<file path="config.mk">
export PLATFORM = asap7
export DESIGN_NAME = wb_port_arbiter
export DESIGN_NICKNAME = d
export VERILOG_FILES = /design/src/rtl/wb_port_arbiter.sv
export SDC_FILE = /design/constraint.sdc
export NUM_CORES = 1
export LEC_CHECK = 0
export BUFFER_PORTS_ARGS = -buffer_cell BUFx2_ASAP7_75t_R
export CAP_MARGIN = 40
export CELL_PAD_IN_SITES_DETAIL_PLACEMENT = 0
export CELL_PAD_IN_SITES_GLOBAL_PLACEMENT = 2
export CORE_MARGIN = 1
export CORE_UTILIZATION = 37
export CORNER = WC
export CTS_CLUSTER_DIAMETER = 50
export DETAILED_ROUTE_END_ITERATION = 6
export GPL_TIMING_DRIVEN = 0
export HOLD_SLACK_MARGIN = 6.0
export PLACE_DENSITY_LB_ADDON = 0.25
export SYNTH_ARGS = -nofsm -noshare
export SYNTH_HDL_FRONTEND = slang
export SYNTH_SLANG_ARGS = --single-unit
</file>
<file path="constraint.sdc">
# times in ps, capacitances in fF
create_clock -name clk -period 550 [get_ports clk]
set_input_delay 27.5 -clock clk [delete_from_list [all_inputs] [get_ports clk]]
set_output_delay 27.5 -clock clk [all_outputs]
set_load 10 [all_outputs]
</file>
<file path="src/rtl/wb_port_arbiter.sv">
// wb_port_arbiter: shares the register-file write port between the pipeline
// writeback stage and the long-latency unit (LLU).
// Pipeline writes win; LLU results wait in a 2-entry in-order FIFO and drain
// into idle port cycles. A starvation counter forces a one-cycle pipeline
// stall so that the FIFO head is written once it has been denied MAX_WAIT
// times. The write port outputs are registered.
// Optional build macro WB_PENDING_MASK_EN adds the llu_pending output: a
// per-register mask of the destinations buffered in the FIFO.
module wb_port_arbiter #(
  parameter int XLEN     = 32,
  parameter int MAX_WAIT = 4
) (
  input  logic            clk,
  input  logic            reset,
  input  logic            pipe_valid,
  input  logic [4:0]      pipe_rd,
  input  logic [XLEN-1:0] pipe_wd,
  output logic            pipe_stall,
  input  logic            llu_valid,
  output logic            llu_ready,
  input  logic [4:0]      llu_rd,
  input  logic [XLEN-1:0] llu_wd,
  output logic            rf_we,
  output logic [4:0]      rf_wa,
  output logic [XLEN-1:0] rf_wd
`ifdef WB_PENDING_MASK_EN
  ,
  output logic [31:0]     llu_pending
`endif
);

  localparam logic [3:0] MAX_CNT = 4'(MAX_WAIT);

  typedef enum logic [1:0] {
    ST_IDLE  = 2'd0,
    ST_WAIT  = 2'd1,
    ST_FORCE = 2'd2
  } state_t;

  state_t state;
  logic [3:0] wait_cnt;

  // FIFO storage: slot 0 is always the head, entries shift down on dequeue
  logic [1:0]                 fifo_cnt;
  logic [1:0][4:0]            fifo_rd;
  logic [1:0][XLEN-1:0]       fifo_wd;

  logic [1:0]                 fifo_cnt_n;
  logic [1:0][4:0]            fifo_rd_n;
  logic [1:0][XLEN-1:0]       fifo_wd_n;

  logic fifo_empty;
  logic pipe_req;
  logic grant_pipe;
  logic grant_fifo;
  logic enq;
  logic deq;

  // Grant decision from registered state plus the current requests
  always_comb begin
    pipe_stall = (state == ST_FORCE);
    llu_ready  = (fifo_cnt != 2'd2);
    fifo_empty = (fifo_cnt == 2'd0);
    // x0 writes and writes presented during a stall are not requests
    pipe_req   = pipe_valid && (pipe_rd != '0) && !pipe_stall;
    grant_fifo = pipe_stall || (!pipe_req && !fifo_empty);
    grant_pipe = pipe_req;
    // x0 LLU results are accepted but dropped
    enq        = llu_valid && llu_ready && (llu_rd != '0);
    deq        = grant_fifo;
  end

  // Next FIFO contents; enqueue and dequeue may coincide when not full
  always_comb begin
    fifo_cnt_n = fifo_cnt;
    fifo_rd_n  = fifo_rd;
    fifo_wd_n  = fifo_wd;
    unique case ({enq, deq})
      2'b10: begin
        if (fifo_cnt == 2'd0) begin
          fifo_rd_n[0] = llu_rd;
          fifo_wd_n[0] = llu_wd;
        end else begin
          fifo_rd_n[1] = llu_rd;
          fifo_wd_n[1] = llu_wd;
        end
        fifo_cnt_n = fifo_cnt + 2'd1;
      end
      2'b01: begin
        fifo_rd_n[0] = fifo_rd[1];
        fifo_wd_n[0] = fifo_wd[1];
        fifo_cnt_n   = fifo_cnt - 2'd1;
      end
      2'b11: begin
        // Not full and not empty, so exactly one entry: the new one becomes head
        fifo_rd_n[0] = llu_rd;
        fifo_wd_n[0] = llu_wd;
      end
      default: begin
        fifo_cnt_n = fifo_cnt;
      end
    endcase
  end

  // FIFO state register
  always_ff @(posedge clk) begin
    if (reset) begin
      fifo_cnt <= '0;
      fifo_rd  <= '0;
      fifo_wd  <= '0;
    end else begin
      fifo_cnt <= fifo_cnt_n;
      fifo_rd  <= fifo_rd_n;
      fifo_wd  <= fifo_wd_n;
    end
  end

  // Starvation FSM: counts denials of the FIFO head and forces a drain
  always_ff @(posedge clk) begin
    if (reset) begin
      state    <= ST_IDLE;
      wait_cnt <= '0;
    end else begin
      unique case (state)
        ST_IDLE: begin
          wait_cnt <= '0;
          if (fifo_cnt_n != 2'd0) state <= ST_WAIT;
        end
        ST_WAIT: begin
          if (fifo_cnt_n == 2'd0) begin
            state    <= ST_IDLE;
            wait_cnt <= '0;
          end else if (grant_fifo) begin
            wait_cnt <= '0;
          end else if (wait_cnt == MAX_CNT - 4'd1) begin
            // MAX_WAIT-th denial: the counter saturates and the next cycle stalls
            state    <= ST_FORCE;
            wait_cnt <= MAX_CNT;
          end else begin
            wait_cnt <= wait_cnt + 4'd1;
          end
        end
        ST_FORCE: begin
          wait_cnt <= '0;
          state    <= (fifo_cnt_n != 2'd0) ? ST_WAIT : ST_IDLE;
        end
        default: begin
          state    <= ST_IDLE;
          wait_cnt <= '0;
        end
      endcase
    end
  end

  // Registered register-file write port; address/data hold when idle
  always_ff @(posedge clk) begin
    if (reset) begin
      rf_we <= 1'b0;
      rf_wa <= '0;
      rf_wd <= '0;
    end else if (grant_pipe) begin
      rf_we <= 1'b1;
      rf_wa <= pipe_rd;
      rf_wd <= pipe_wd;
    end else if (grant_fifo) begin
      rf_we <= 1'b1;
      rf_wa <= fifo_rd[0];
      rf_wd <= fifo_wd[0];
    end else begin
      rf_we <= 1'b0;
    end
  end

`ifdef WB_PENDING_MASK_EN
  logic [31:0] pending_n;

  // Mask of destinations held in the FIFO after this edge
  always_comb begin
    pending_n = '0;
    if (fifo_cnt_n != 2'd0) pending_n[fifo_rd_n[0]] = 1'b1;
    if (fifo_cnt_n == 2'd2) pending_n[fifo_rd_n[1]] = 1'b1;
    pending_n[0] = 1'b0;
  end

  // Pending mask register, updated on the same edge as the FIFO
  always_ff @(posedge clk) begin
    if (reset) llu_pending <= '0;
    else       llu_pending <= pending_n;
  end
`endif

endmodule

</file>
After elaboration in Yosys (flattened, before gate mapping)
Index checks and enable logic that the tools add are counted.
{"block": "word_totals", "output_inout_bits": 40, "reg_bits": 120, "elab_cells": 67, "input_bits": 78}
{"block": "classes", "bitwise_logic": 2, "n_mux": 18, "n_reduce_logical": 22, "addsub": 3, "eq_ne": 11}
{"cell": "2-to-1 mux 32 bit", "count": 3}
{"cell": "one-hot mux 32 bit (3 select lines)", "count": 1}
{"cell": "2-to-1 mux 5 bit", "count": 3}
{"cell": "one-hot mux 5 bit (3 select lines)", "count": 1}
{"cell": "nonzero test 5 bit", "count": 2}
{"cell": "2-to-1 mux 2 bit", "count": 4}
{"cell": "equality test 2 bit (second input constant)", "count": 3}
{"cell": "logical NOT 2 bit", "count": 3}
{"cell": "!= test 2 bit (second input constant)", "count": 3}
{"cell": "!= test 3 bit (second input constant)", "count": 2}
{"cell": "one-hot mux 2 bit (3 select lines)", "count": 1}
{"cell": "logical AND 1 bit", "count": 5}
{"cell": "OR reduction 5 bit", "count": 1}
{"cell": "adder 4 x 1 -> 4 bit (second input constant)", "count": 1}
{"cell": "equality test 2 x 1 -> 1 bit (second input constant)", "count": 2}
{"cell": "equality test 4 x 2 -> 1 bit (second input constant)", "count": 1}
{"cell": "one-hot mux 2 bit (2 select lines)", "count": 1}
{"cell": "AND reduction 2 bit", "count": 2}
{"cell": "nonzero test 2 bit", "count": 2}
{"cell": "OR reduction 4 bit", "count": 1}
{"cell": "logical NOT 1 bit", "count": 3}
{"cell": "2-to-1 mux 1 bit", "count": 3}
{"cell": "2-to-1 mux 3 bit", "count": 1}
{"cell": "AND reduction 3 bit", "count": 1}
{"cell": "other kinds (5)", "count": 6}

Longest topological paths before layout
Gate-level depths: netlist (run 1).
{"block": "logic_depth", "depth_word": 11, "mapped_depth": 10, "ltp_nobuf": 5}

Worst setup path after synthesis (run 1)
No wires, ideal clock.
{"block": "synth_path", "kind": "reg2reg", "startpoint": "register fifo_cnt[0]", "endpoint": "register fifo_wd[28] in the netlist's numbering", "setup_ps": 28.3, "synth_period_minus_slack_ps": 447.9, "t_required_ps": 521.7, "arrival_time_ps": 419.6, "slack_ps": 102.1, "stages_incl_launch_ff": 9, "path_buffers": 3, "path_cell_list": "DFFHQNx1 BUFx2 AND2x2 OA221x2 OAI21x1 BUFx2 BUFx2 OA211x2 OA21x2"}
{"block": "synth_between", "elab_chain_cells": 7, "elab_cells_between_ends": 14, "cone_classes": "eq/ne: 5; mux: 1; reduce/logical: 8"}
{"element": "start: declaration", "line_no": "44", "text": "logic [1:0] fifo_cnt;"}
{"element": "start signal: assignment", "line_no": "112", "text": "fifo_cnt <= fifo_cnt_n;"}
{"element": "logical NOT 2 bit", "line_no": "63, 80"}
{"element": "logical NOT 1 bit", "line_no": "66", "text": "grant_fifo = pipe_stall || (!pipe_req && !fifo_empty);"}
{"element": "logical AND 1 bit", "line_no": "66"}
{"element": "logical OR 1 bit", "line_no": "66"}
{"element": "equality test 2 bit or equality test 2 x 1 -> 1 bit (tied branches)", "line_no": "78", "text": "unique case ({enq, deq})"}
{"element": "!= test 2 bit (no line) or nonzero test 3 bit (tied branches)"}
{"element": "AND reduction 2 bit (no line)"}
{"element": "end signal: assignment", "line_no": "114", "text": "fifo_wd <= fifo_wd_n;"}
{"element": "end: declaration", "line_no": "46", "text": "logic [1:0][XLEN-1:0] fifo_wd;"}
Parallel ways exist; a longest one is shown, timed or not.
A chain may end at the register's enable or synchronous reset.

Final worst setup path (run 1)
{"block": "layout_path", "startpoint": "register fifo_cnt[0]", "endpoint": "register fifo_wd[29] in the netlist's numbering"}
Same word-level chain as after synthesis.

==> results of run 1 <==
## synthesized netlist by cell type
cell type  instances  share of area
OR3x1             39          0.037
AOI211x1          39          0.074
XNOR2x2            2         0.0035
OA221x2            1         0.0025
NAND3x2            1         0.0032
BUFx3              8         0.0076
BUFx6f            32          0.051
OA211x2           77          0.097
NAND2x1           41          0.039
AND3x1             3         0.0028
OA21x2            78          0.086
BUFx2             50          0.040
XOR2x2             2         0.0035
AO21x1             2         0.0019
OAI21x1            2         0.0025
BUFx12f            4          0.011
INVx1             81          0.038
AND2x2            76          0.072
AND4x1             4         0.0044
OR5x1              2         0.0025
OR4x1              1         0.0011
DFFHQNx1         120           0.38
NOR2x1            42          0.040
## timing repair
item                                   4_1_cts  5_1_grt
endpoints found under the hold margin      114       19
gates resized for setup                      0        0
hold buffers                               124       19
## where the power goes
| group | total [mW] | switching [mW] | internal, mW |
|---|---|---|---|
| clock network | 0.268 | 0.0928 | 0.175 |
| registers | 0.311 | 0.0294 | 0.281 |
| logic | 0.442 | 0.230 | 0.211 |
## flip-flops by register name, indices dropped and copies added, names as in the netlist
signal	flops
state	2
rf_we	1
rf_wa	5
fifo_rd	10
fifo_cnt	2
fifo_wd	64
rf_wd	32
wait_cnt	4
## worst min path at each step
stage | from | to | slack (ps)
CTS | llu_wd[24] | fifo_wd[56] | 6
global route | llu_wd[11] | fifo_wd[43] | 6
global placement | reset | state[0] | 58
finish | llu_wd[13] | fifo_wd[45] | 12
floorplan | reset | state[0] | 21
detailed placement | reset | state[0] | 58
## stage by stage
step	utilization	setup slack (ps)	std cells	cell area [um^2]	hold WS (ps)
floorplan	-	102	707	92.3	20.5
global placement	0.423	53.8	940	104	58.5
detailed placement	0.423	52.7	940	104	58.5
CTS	0.487	52.0	1096	120	6.05
global route	0.492	35.0	1115	121	6.37
finish	0.492	51.2	1115	121	12.2
## worst max-delay path, stage by stage (launching register included)
cell and delay, ps:
DFFHQNx1 73, BUFx2 47, AND2x2 43, OA221x2 76
OAI21x1 24, BUFx2 53, BUFx2 67, OA211x2 56
OA21x2 33
## layer usage
metal | track usage | vias to the layer above
M1 | - | 2890
M2 | 0.199 | 3693
M3 | 0.158 | 285
M4 | 0.0191 | 91
M5 | 0.0261 | 0
M6 | 0 | 0
M7 | 0 | -
## cell usage in the layout (no fill, tap or decap), types with 2 or more instances in the layout
cell	instances
AND2x2	76
AND3x1	3
AND4x1	4
AO21x1	2
AOI211x1	39
BUFx10	20
BUFx12f	4
BUFx2	310
BUFx24	3
BUFx3	8
BUFx6f	32
DFFHQNx1	120
INVx1	81
INVx5	4
NAND2x1	41
NOR2x1	42
OA211x2	77
OA21x2	78
OAI21x1	2
OR3x1	39
OR5x1	2
XNOR2x2	2
XOR2x2	2
## layout make-up
| cell class | count | area [um^2] |
|---|---|---|
| Fill cell | 1281 | 125 |
| Multi-Input combinational cell | 412 | 43.7 |
| Sequential cell | 120 | 35.0 |
| Timing Repair Buffer | 260 | 19.0 |
| Buffer | 94 | 10.1 |
| Clock buffer | 25 | 5.61 |
| Inverter | 81 | 3.54 |
| Tap cell | 116 | 3.38 |
| Clock inverter | 7 | 0.919 |
## cells by family after synthesis
logic type                Yosys count
DFF                               120
buffers and inverters             175
AOI/OAI and AO/OA                 199
xor gates and xnor gates            4
and+or+nand+nor                   209
==> results.sh, run 1 <==
export IMPL_cp_startpoint="fifo_cnt[0]"
export IMPL_yosysWarnings=1
export IMPL_wl_m3_um=977
export IMPL_worstMarginPinSlew_ps=115
export IMPL_path_class="flip-flop to flip-flop"
export IMPL_area_delta_synth_final_pct=31.3
export IMPL_via_per_inst=6.24
export IMPL_period_minus_slack_ps=499
export IMPL_wirelength_m2_um=957
export IMPL_num_antenna_cells=0
export IMPL_fin_setup_tns_ps=0
export IMPL_synth_compound_area_frac=0.265
export IMPL_hold_viol_final=0
export IMPL_io_pins=118
export IMPL_r2r_end="fifo_wd[29]"
export IMPL_period_share=0.907
export IMPL_wl_m4_um=105
export IMPL_synth_simple_area_share=0.202
export IMPL_status="complete, no violations"
export IMPL_synth_fa_ha_area_frac=0
export IMPL_syn_area_um2=92.3
export IMPL_core_area_um2=246
export IMPL_num_vias=6959
export IMPL_drv_cap=0
export IMPL_synth_comb_area_leader="compound AO/OA/AOI/OAI gates"
export IMPL_clock_sinks=120
export IMPL_yosysSeqAreaShare=0.379
export IMPL_synth_fp_nets=785
export IMPL_io_buffers=117
export IMPL_die_height_um=17.8
export IMPL_first_global_vias=6911
export IMPL_num_rows=58
export IMPL_rsz0062_at_grt="false"
export IMPL_gr_usage_all_layers=0.0821
export IMPL_clockRootBuffer="BUFx4"
export IMPL_skew_ps=8.30
export IMPL_synth_xor_area_frac=0.00695
export IMPL_worst_r2r_startpoint="fifo_cnt[0]"
export IMPL_ff2ff_setup_slack_ps=51
export IMPL_hold_class="input pin to flip-flop"
export IMPL_slew_headroom=0.640
export IMPL_p_per_area_mw_per_mm2=8430
export IMPL_overflow=0
export IMPL_clk_latency_ps=122
export IMPL_dp_hpwl_um=1580
export IMPL_grt_max_degree=17
export IMPL_cp_required_ps=651
export IMPL_numCtsBuffers=17
export IMPL_critical_path_endpoint="fifo_wd[29]"
export IMPL_drt_iter0_drc=104
export IMPL_ant_nets=0
export IMPL_routed_top_layer="M5"
export IMPL_drive_above_1_share=0.624
export IMPL_clkSlewWorstSetupHoldPaths_ps=23
export IMPL_path_max_fanout=10
export IMPL_clockBufferDepth=2
export IMPL_setup_viol=0
export IMPL_grt_pass1_wl_um=3380
export IMPL_htree_levels=4
export IMPL_vdd_drop_max_v=0.00252
export IMPL_drcViolationCount=0
export IMPL_avgSynthCellArea_um2=0.130
export IMPL_r2r_cells=8
export IMPL_slew_viol_final=0
export IMPL_cts_tree="done"
export IMPL_synth_distinct_cells=23
export IMPL_max_freq_mhz=2000
export IMPL_drt_total_wl_um=2110
export IMPL_die_area_um2=317
export IMPL_die_x_um=17.8
export IMPL_floorplan_initialDensity=0.375
export IMPL_holdPathStages=4
export IMPL_p_total_mw=1.02
export IMPL_worstSetupStartpointType="flip-flop"
export IMPL_p_leak_nw=1690
export IMPL_firstDrtPassIters=4
export IMPL_postSynthCellCount=707
export IMPL_wl_per_cell_um=1.89
export IMPL_cts_setup_buffers=0
export IMPL_cp_end_kind="flip-flop"
export IMPL_place_congestion=0.536
export IMPL_worstPathArrival_ps=599
export IMPL_layout_nets=1064
export IMPL_ys_seq_elements=120
Note: power is estimated with default switching activity, not from simulation.
==> run 2: changes to the inputs <==
BUFFER_PORTS_ARGS = -buffer_cell BUFx4_ASAP7_75t_R   (was -buffer_cell BUFx2_ASAP7_75t_R)
==> results.sh, run 2 (same netlist as run 1, synthesis figures left out) <==
export IMPL_status="complete, no violations"
export IMPL_worstPathArrival_ps=597
export IMPL_via_per_inst=6.28
export IMPL_clockRootBuffer="BUFx4"
export IMPL_cts_resized=0
export IMPL_firstDrtPassIters=3
export IMPL_clkSlewWorstSetupHoldPaths_ps=22
export IMPL_die_height_um=17.8
export IMPL_place_congestion=0.535
export IMPL_p_leak_nw=1760
export IMPL_cp_common_cell="BUFx2"
export IMPL_ff2ff_setup_slack_ps=53
export IMPL_drcViolationCount=0
export IMPL_fin_setup_tns_ps=0
export IMPL_path_class="flip-flop to flip-flop"
export IMPL_vdd_drop_max_v=0.00240
export IMPL_layout_nets=1040
export IMPL_period_minus_slack_ps=497
export IMPL_first_global_vias=6703
export IMPL_area_delta_synth_final_pct=32.3
export IMPL_htree_levels=4
export IMPL_num_fill_cells=1256
export IMPL_slew_headroom=0.658
export IMPL_numCtsBuffers=17
export IMPL_floorplan_initialDensity=0.375
export IMPL_io_buffers=117
export IMPL_period_share=0.904
export IMPL_rsz0062_at_grt="false"
export IMPL_drv_cap=0
export IMPL_io_pins=118
export IMPL_slowest_stage="OA221x2"
export IMPL_cts_setup_buffers=0
export IMPL_die_x_um=17.8
export IMPL_p_per_area_mw_per_mm2=8310
export IMPL_drt_iter0_drc=115
export IMPL_p_total_mw=1.01
export IMPL_overflow=0
export IMPL_clockBufferDepth=2
export IMPL_worstMarginPinSlew_ps=109
export IMPL_cp_end_kind="flip-flop"
export IMPL_drt_total_wl_um=2060
export IMPL_dp_hpwl_um=1580
export IMPL_num_rows=58
export IMPL_hold_viol_final=0
export IMPL_slew_viol_final=0
export IMPL_clock_sinks=120
export IMPL_largest_register_ffs=64
export IMPL_path_max_fanout=10
export IMPL_gr_usage_all_layers=0.0807
export IMPL_cp_required_ps=650
export IMPL_path_buf_inv=3
export IMPL_max_freq_mhz=2010
export IMPL_cts_hold_fix_buffers=97
export IMPL_drive_above_1_share=0.614
export IMPL_largestRegisters="fifo_wd x64, rf_wd x32, fifo_rd x10"
export IMPL_grt_pass1_wl_um=3300
export IMPL_cpPeakStageDelay_ps=76
export IMPL_cpLargestDelayFamily="compound AO/OA/AOI/OAI gates"
export IMPL_final_cell_mix="BUFx2, DFFHQNx1, BUFx4"
export IMPL_grt_max_degree=17
export IMPL_crit_chain="BUFx2 > AND2x2 > OA221x2 > OAI21x1 > BUFx2 > BUFx2 > OA211x2 > OA21x2"
export IMPL_setup_viol=0
export IMPL_die_area_um2=317
export IMPL_worstSetupStartpointType="flip-flop"
export IMPL_hold_class="input pin to flip-flop"
export IMPL_top_register="fifo_wd"
export IMPL_cts_tree="done"
export IMPL_core_area_um2=246
export IMPL_wl_per_cell_um=1.89
export IMPL_clk_latency_ps=122
export IMPL_ant_nets=0
export IMPL_num_antenna_cells=0
export IMPL_skew_ps=8.12
export IMPL_num_vias=6842
export IMPL_layout_commonest_cell="BUFx2"
## run 2: cell count changes in the layout (fill, tap and decap cells not counted), moves of 2 or more
cell and delta:
BUFx2 -140, BUFx4 +117, INVx5 -4, BUFx4f +2
## run 2: layout make-up
| type | instances | area (um^2) | area share |
|---|---|---|---|
| inverters | 81 | 3.54 | 0.0290 |
| well taps | 116 | 3.38 | 0.0277 |
| repair buffers | 236 | 20.6 | 0.169 |
| multi-input cells | 412 | 43.7 | 0.358 |
| clock buffers | 28 | 5.69 | 0.0466 |
| clock inverters | 2 | 0.146 | 0.00119 |
| flip-flops and latches | 120 | 35.0 | 0.287 |
| plain buffers | 94 | 10.1 | 0.0824 |
## run 2: final timing paths
check / to / cells after the start / startpoint
setup / recovery: fifo_wd[30] / 8 / fifo_cnt[0]
hold / removal: rf_wa[0] / 4 / pipe_rd[0]
setup reg to reg: fifo_wd[30] / 8 / fifo_cnt[0]
hold reg to reg: state[1] / 1 / wait_cnt[3]
## run 2: through the flow
step | setup WS [ps] | cells | utilization | cell area [um^2] | hold WS [ps]
floorplan | 102 | 707 | - | 92.3 | 20.5
global placement | 54.8 | 940 | 0.437 | 108 | 60.9
detailed placement | 55.4 | 940 | 0.437 | 108 | 60.3
CTS | 54.5 | 1067 | 0.490 | 120 | 6.21
global route | 36.9 | 1089 | 0.496 | 122 | 6.14
finish | 52.6 | 1089 | 0.496 | 122 | 12.4
## run 2: per-layer routing
layer,track usage,share of wire,routed length [um]
M7,0,0,0
M6,0,0,0
M5,0.0230,0.033,67
M4,0.0220,0.053,109
M3,0.154,0.46,948
M2,0.196,0.45,935
## run 2: report_power, final
part | switching [mW] | leakage (nW) | total, mW | internal [mW]
Clock | 0.0825 | 119 | 0.251 | 0.168
Sequential | 0.0290 | 324 | 0.310 | 0.281
Combinational | 0.229 | 1320 | 0.453 | 0.223
Total | 0.340 | 1760 | 1.01 | 0.672
## run 2: tightest hold or removal path: cells and delay by family
kind / cells / cell delay (ps)
buffers and inverters: 2 / 61
AND/OR/NAND/NOR: 1 / 30
AO/OA/AOI/OAI: 1 / 35
==> run 3: changes to the inputs <==
GPL_TIMING_DRIVEN = unset   (was 0)
==> results.sh, run 3 (same netlist as run 1, synthesis figures left out) <==
export IMPL_firstDrtPassIters=2
export IMPL_numCtsBuffers=17
export IMPL_floorplan_initialDensity=0.375
export IMPL_drv_cap=0
export IMPL_largestRegisters="fifo_wd x64, rf_wd x32, fifo_rd x10"
export IMPL_pwr_share_clk=0.251
export IMPL_htree_levels=4
export IMPL_worstMarginPinSlew_ps=248
export IMPL_setup_viol=0
export IMPL_r2r_end="state[0]"
export IMPL_clockRootBuffer="BUFx4"
export IMPL_p_leak_nw=1520
export IMPL_top_register="fifo_wd"
export IMPL_die_x_um=17.8
export IMPL_io_buffers=117
export IMPL_place_congestion=0.522
export IMPL_layout_nets=992
export IMPL_cts_resized=0
export IMPL_first_global_vias=6340
export IMPL_cp_common_cell="XNOR2x2"
export IMPL_cpPeakStageDelay_ps=111
export IMPL_slowest_stage="DFFHQNx1"
export IMPL_worstPathArrival_ps=636
export IMPL_largest_register_ffs=64
export IMPL_status="complete, no violations"
export IMPL_wl_per_cell_um=1.86
export IMPL_holdPathStages=4
export IMPL_hold_class="input pin to flip-flop"
export IMPL_worstHoldStart="pipe_wd[15]"
export IMPL_slew_headroom=0.226
export IMPL_crit_chain="INVx1 > OA211x2 > BUFx3 > XNOR2x2 > XNOR2x2 > AOI211x1 > BUFx2"
export IMPL_cts_tree="done"
export IMPL_path_class="flip-flop to flip-flop"
export IMPL_num_antenna_cells=0
export IMPL_via_per_inst=6.31
export IMPL_grt_max_degree=74
export IMPL_hold_end="rf_wd[15]"
export IMPL_gr_usage_all_layers=0.0747
export IMPL_period_share=0.964
export IMPL_skew_ps=8.11
export IMPL_use_m4=0.0199
export IMPL_area_delta_synth_final_pct=25.3
export IMPL_io_pins=118
export IMPL_fin_setup_tns_ps=0
export IMPL_ff2ff_setup_slack_ps=20
export IMPL_vdd_drop_max_v=0.00267
export IMPL_drt_total_wl_um=1940
export IMPL_ant_nets=0
export IMPL_clockBufferDepth=2
export IMPL_worst_r2r_startpoint="fifo_cnt[0]"
export IMPL_p_comb_frac=0.427
export IMPL_gr_max_usage_layer="M2"
export IMPL_power_internal_mw=0.642
export IMPL_clkSlewWorstSetupHoldPaths_ps=22
export IMPL_num_rows=58
export IMPL_post_route_util=0.470
export IMPL_use_m3=0.136
export IMPL_r2r_cells=7
export IMPL_grt_pass1_wl_um=3100
export IMPL_cp_required_ps=656
export IMPL_final_cell_mix="BUFx2, DFFHQNx1, BUFx4"
export IMPL_path_max_fanout=21
export IMPL_clock_sinks=120
export IMPL_drive_above_1_share=0.597
export IMPL_max_freq_mhz=1890
export IMPL_p_sw_mw=0.328
export IMPL_slew_viol_final=0
export IMPL_path_buf_inv=3
export IMPL_stdcell_count=1043
export IMPL_cp_num_cells=7
export IMPL_p_per_area_mw_per_mm2=8410
export IMPL_worstSetupStartpointType="flip-flop"
export IMPL_die_height_um=17.8
export IMPL_drcViolationCount=0
export IMPL_clk_latency_ps=121
export IMPL_layout_commonest_cell="BUFx2"
export IMPL_rsz0062_at_grt="false"
export IMPL_overflow=0
export IMPL_dp_hpwl_um=1280
export IMPL_cp_end_kind="flip-flop"
export IMPL_core_area_um2=246
export IMPL_cpLargestDelayFamily="buffers and inverters"
export IMPL_m2_usage=0.188
export IMPL_drt_iter0_drc=130
export IMPL_num_vias=6585
export IMPL_period_minus_slack_ps=530
export IMPL_seq_power_share=0.322
export IMPL_swShare=0.338
export IMPL_die_area_um2=317
export IMPL_dp_cells=861
export IMPL_hold_viol_final=0
export IMPL_hold_slack_ps=12.6
==> run 3: changes by cell type in the layout (fill, tap and decap cells not counted), sizes merged <==
cell,previous run,this run
BUF,358,312
==> run 3: power groups by stage <==
| stage | Sequential (mW) | Combinational, mW | Clock [mW] |
|---|---|---|---|
| floorplan | 0.313 | 0.364 | 0 |
| global placement | 0.319 | 0.399 | 0 |
| detailed placement | 0.320 | 0.401 | 0 |
| CTS | 0.313 | 0.416 | 0.248 |
| global route | 0.316 | 0.436 | 0.256 |
| finish | 0.313 | 0.415 | 0.245 |
==> run 3: per-layer routing <==
layer / up-vias / routed length, um
M7: - / 0
M6: 0 / 0
M5: 0 / 69
M4: 85 / 107
M3: 254 / 875
M2: 3500 / 890
M1: 2746 / -
==> run 3: layout make-up <==
| class | instances | area [um^2] |
|---|---|---|
| Fill cell | 1282 | 130 |
| Multi-Input combinational cell | 412 | 43.7 |
| Sequential cell | 120 | 35.0 |
| Timing Repair Buffer | 282 | 24.2 |
| Clock buffer | 30 | 5.60 |
| Inverter | 81 | 3.59 |
| Tap cell | 116 | 3.38 |
| Clock inverter | 2 | 0.146 |
==> run 3: repair_timing <==
action / 4_1_cts / 5_1_grt
hold buffers: 124 / 26
hold endpoints to repair: 114 / 26
setup buffers: 0 / 0
==> run 3: how the worst max path moves through the flow <==
stage / from / endpoint
5_1_grt: fifo_cnt[0] / state[0]
3_3_place_gp: fifo_cnt[0] / state[0]
4_1_cts: fifo_cnt[0] / state[0]
6_report: fifo_cnt[0] / state[0]
2_1_floorplan: fifo_cnt[0] / fifo_wd[28]
3_5_place_dp: fifo_cnt[0] / state[0]
==> run 3: worst reg2reg max path: cells and delay by family, from the launching register on <==
kind	cells	stage delay (ps)
buffers and inverters	3	168
flip-flops	1	111
AO/OA/AOI/OAI	2	121
XOR/XNOR	2	115
==> run 3: through the flow <==
step / worst slack (ps) / power [mW] / instance area (um^2)
after floorplan: 102 / 0.677 / 92.3
after global placement: 51.4 / 0.718 / 98.9
after detailed placement: 43.5 / 0.721 / 98.9
after CTS: 20.6 / 0.977 / 114
after global routing: 2.49 / 1.01 / 116
final: 20.0 / 0.972 / 116
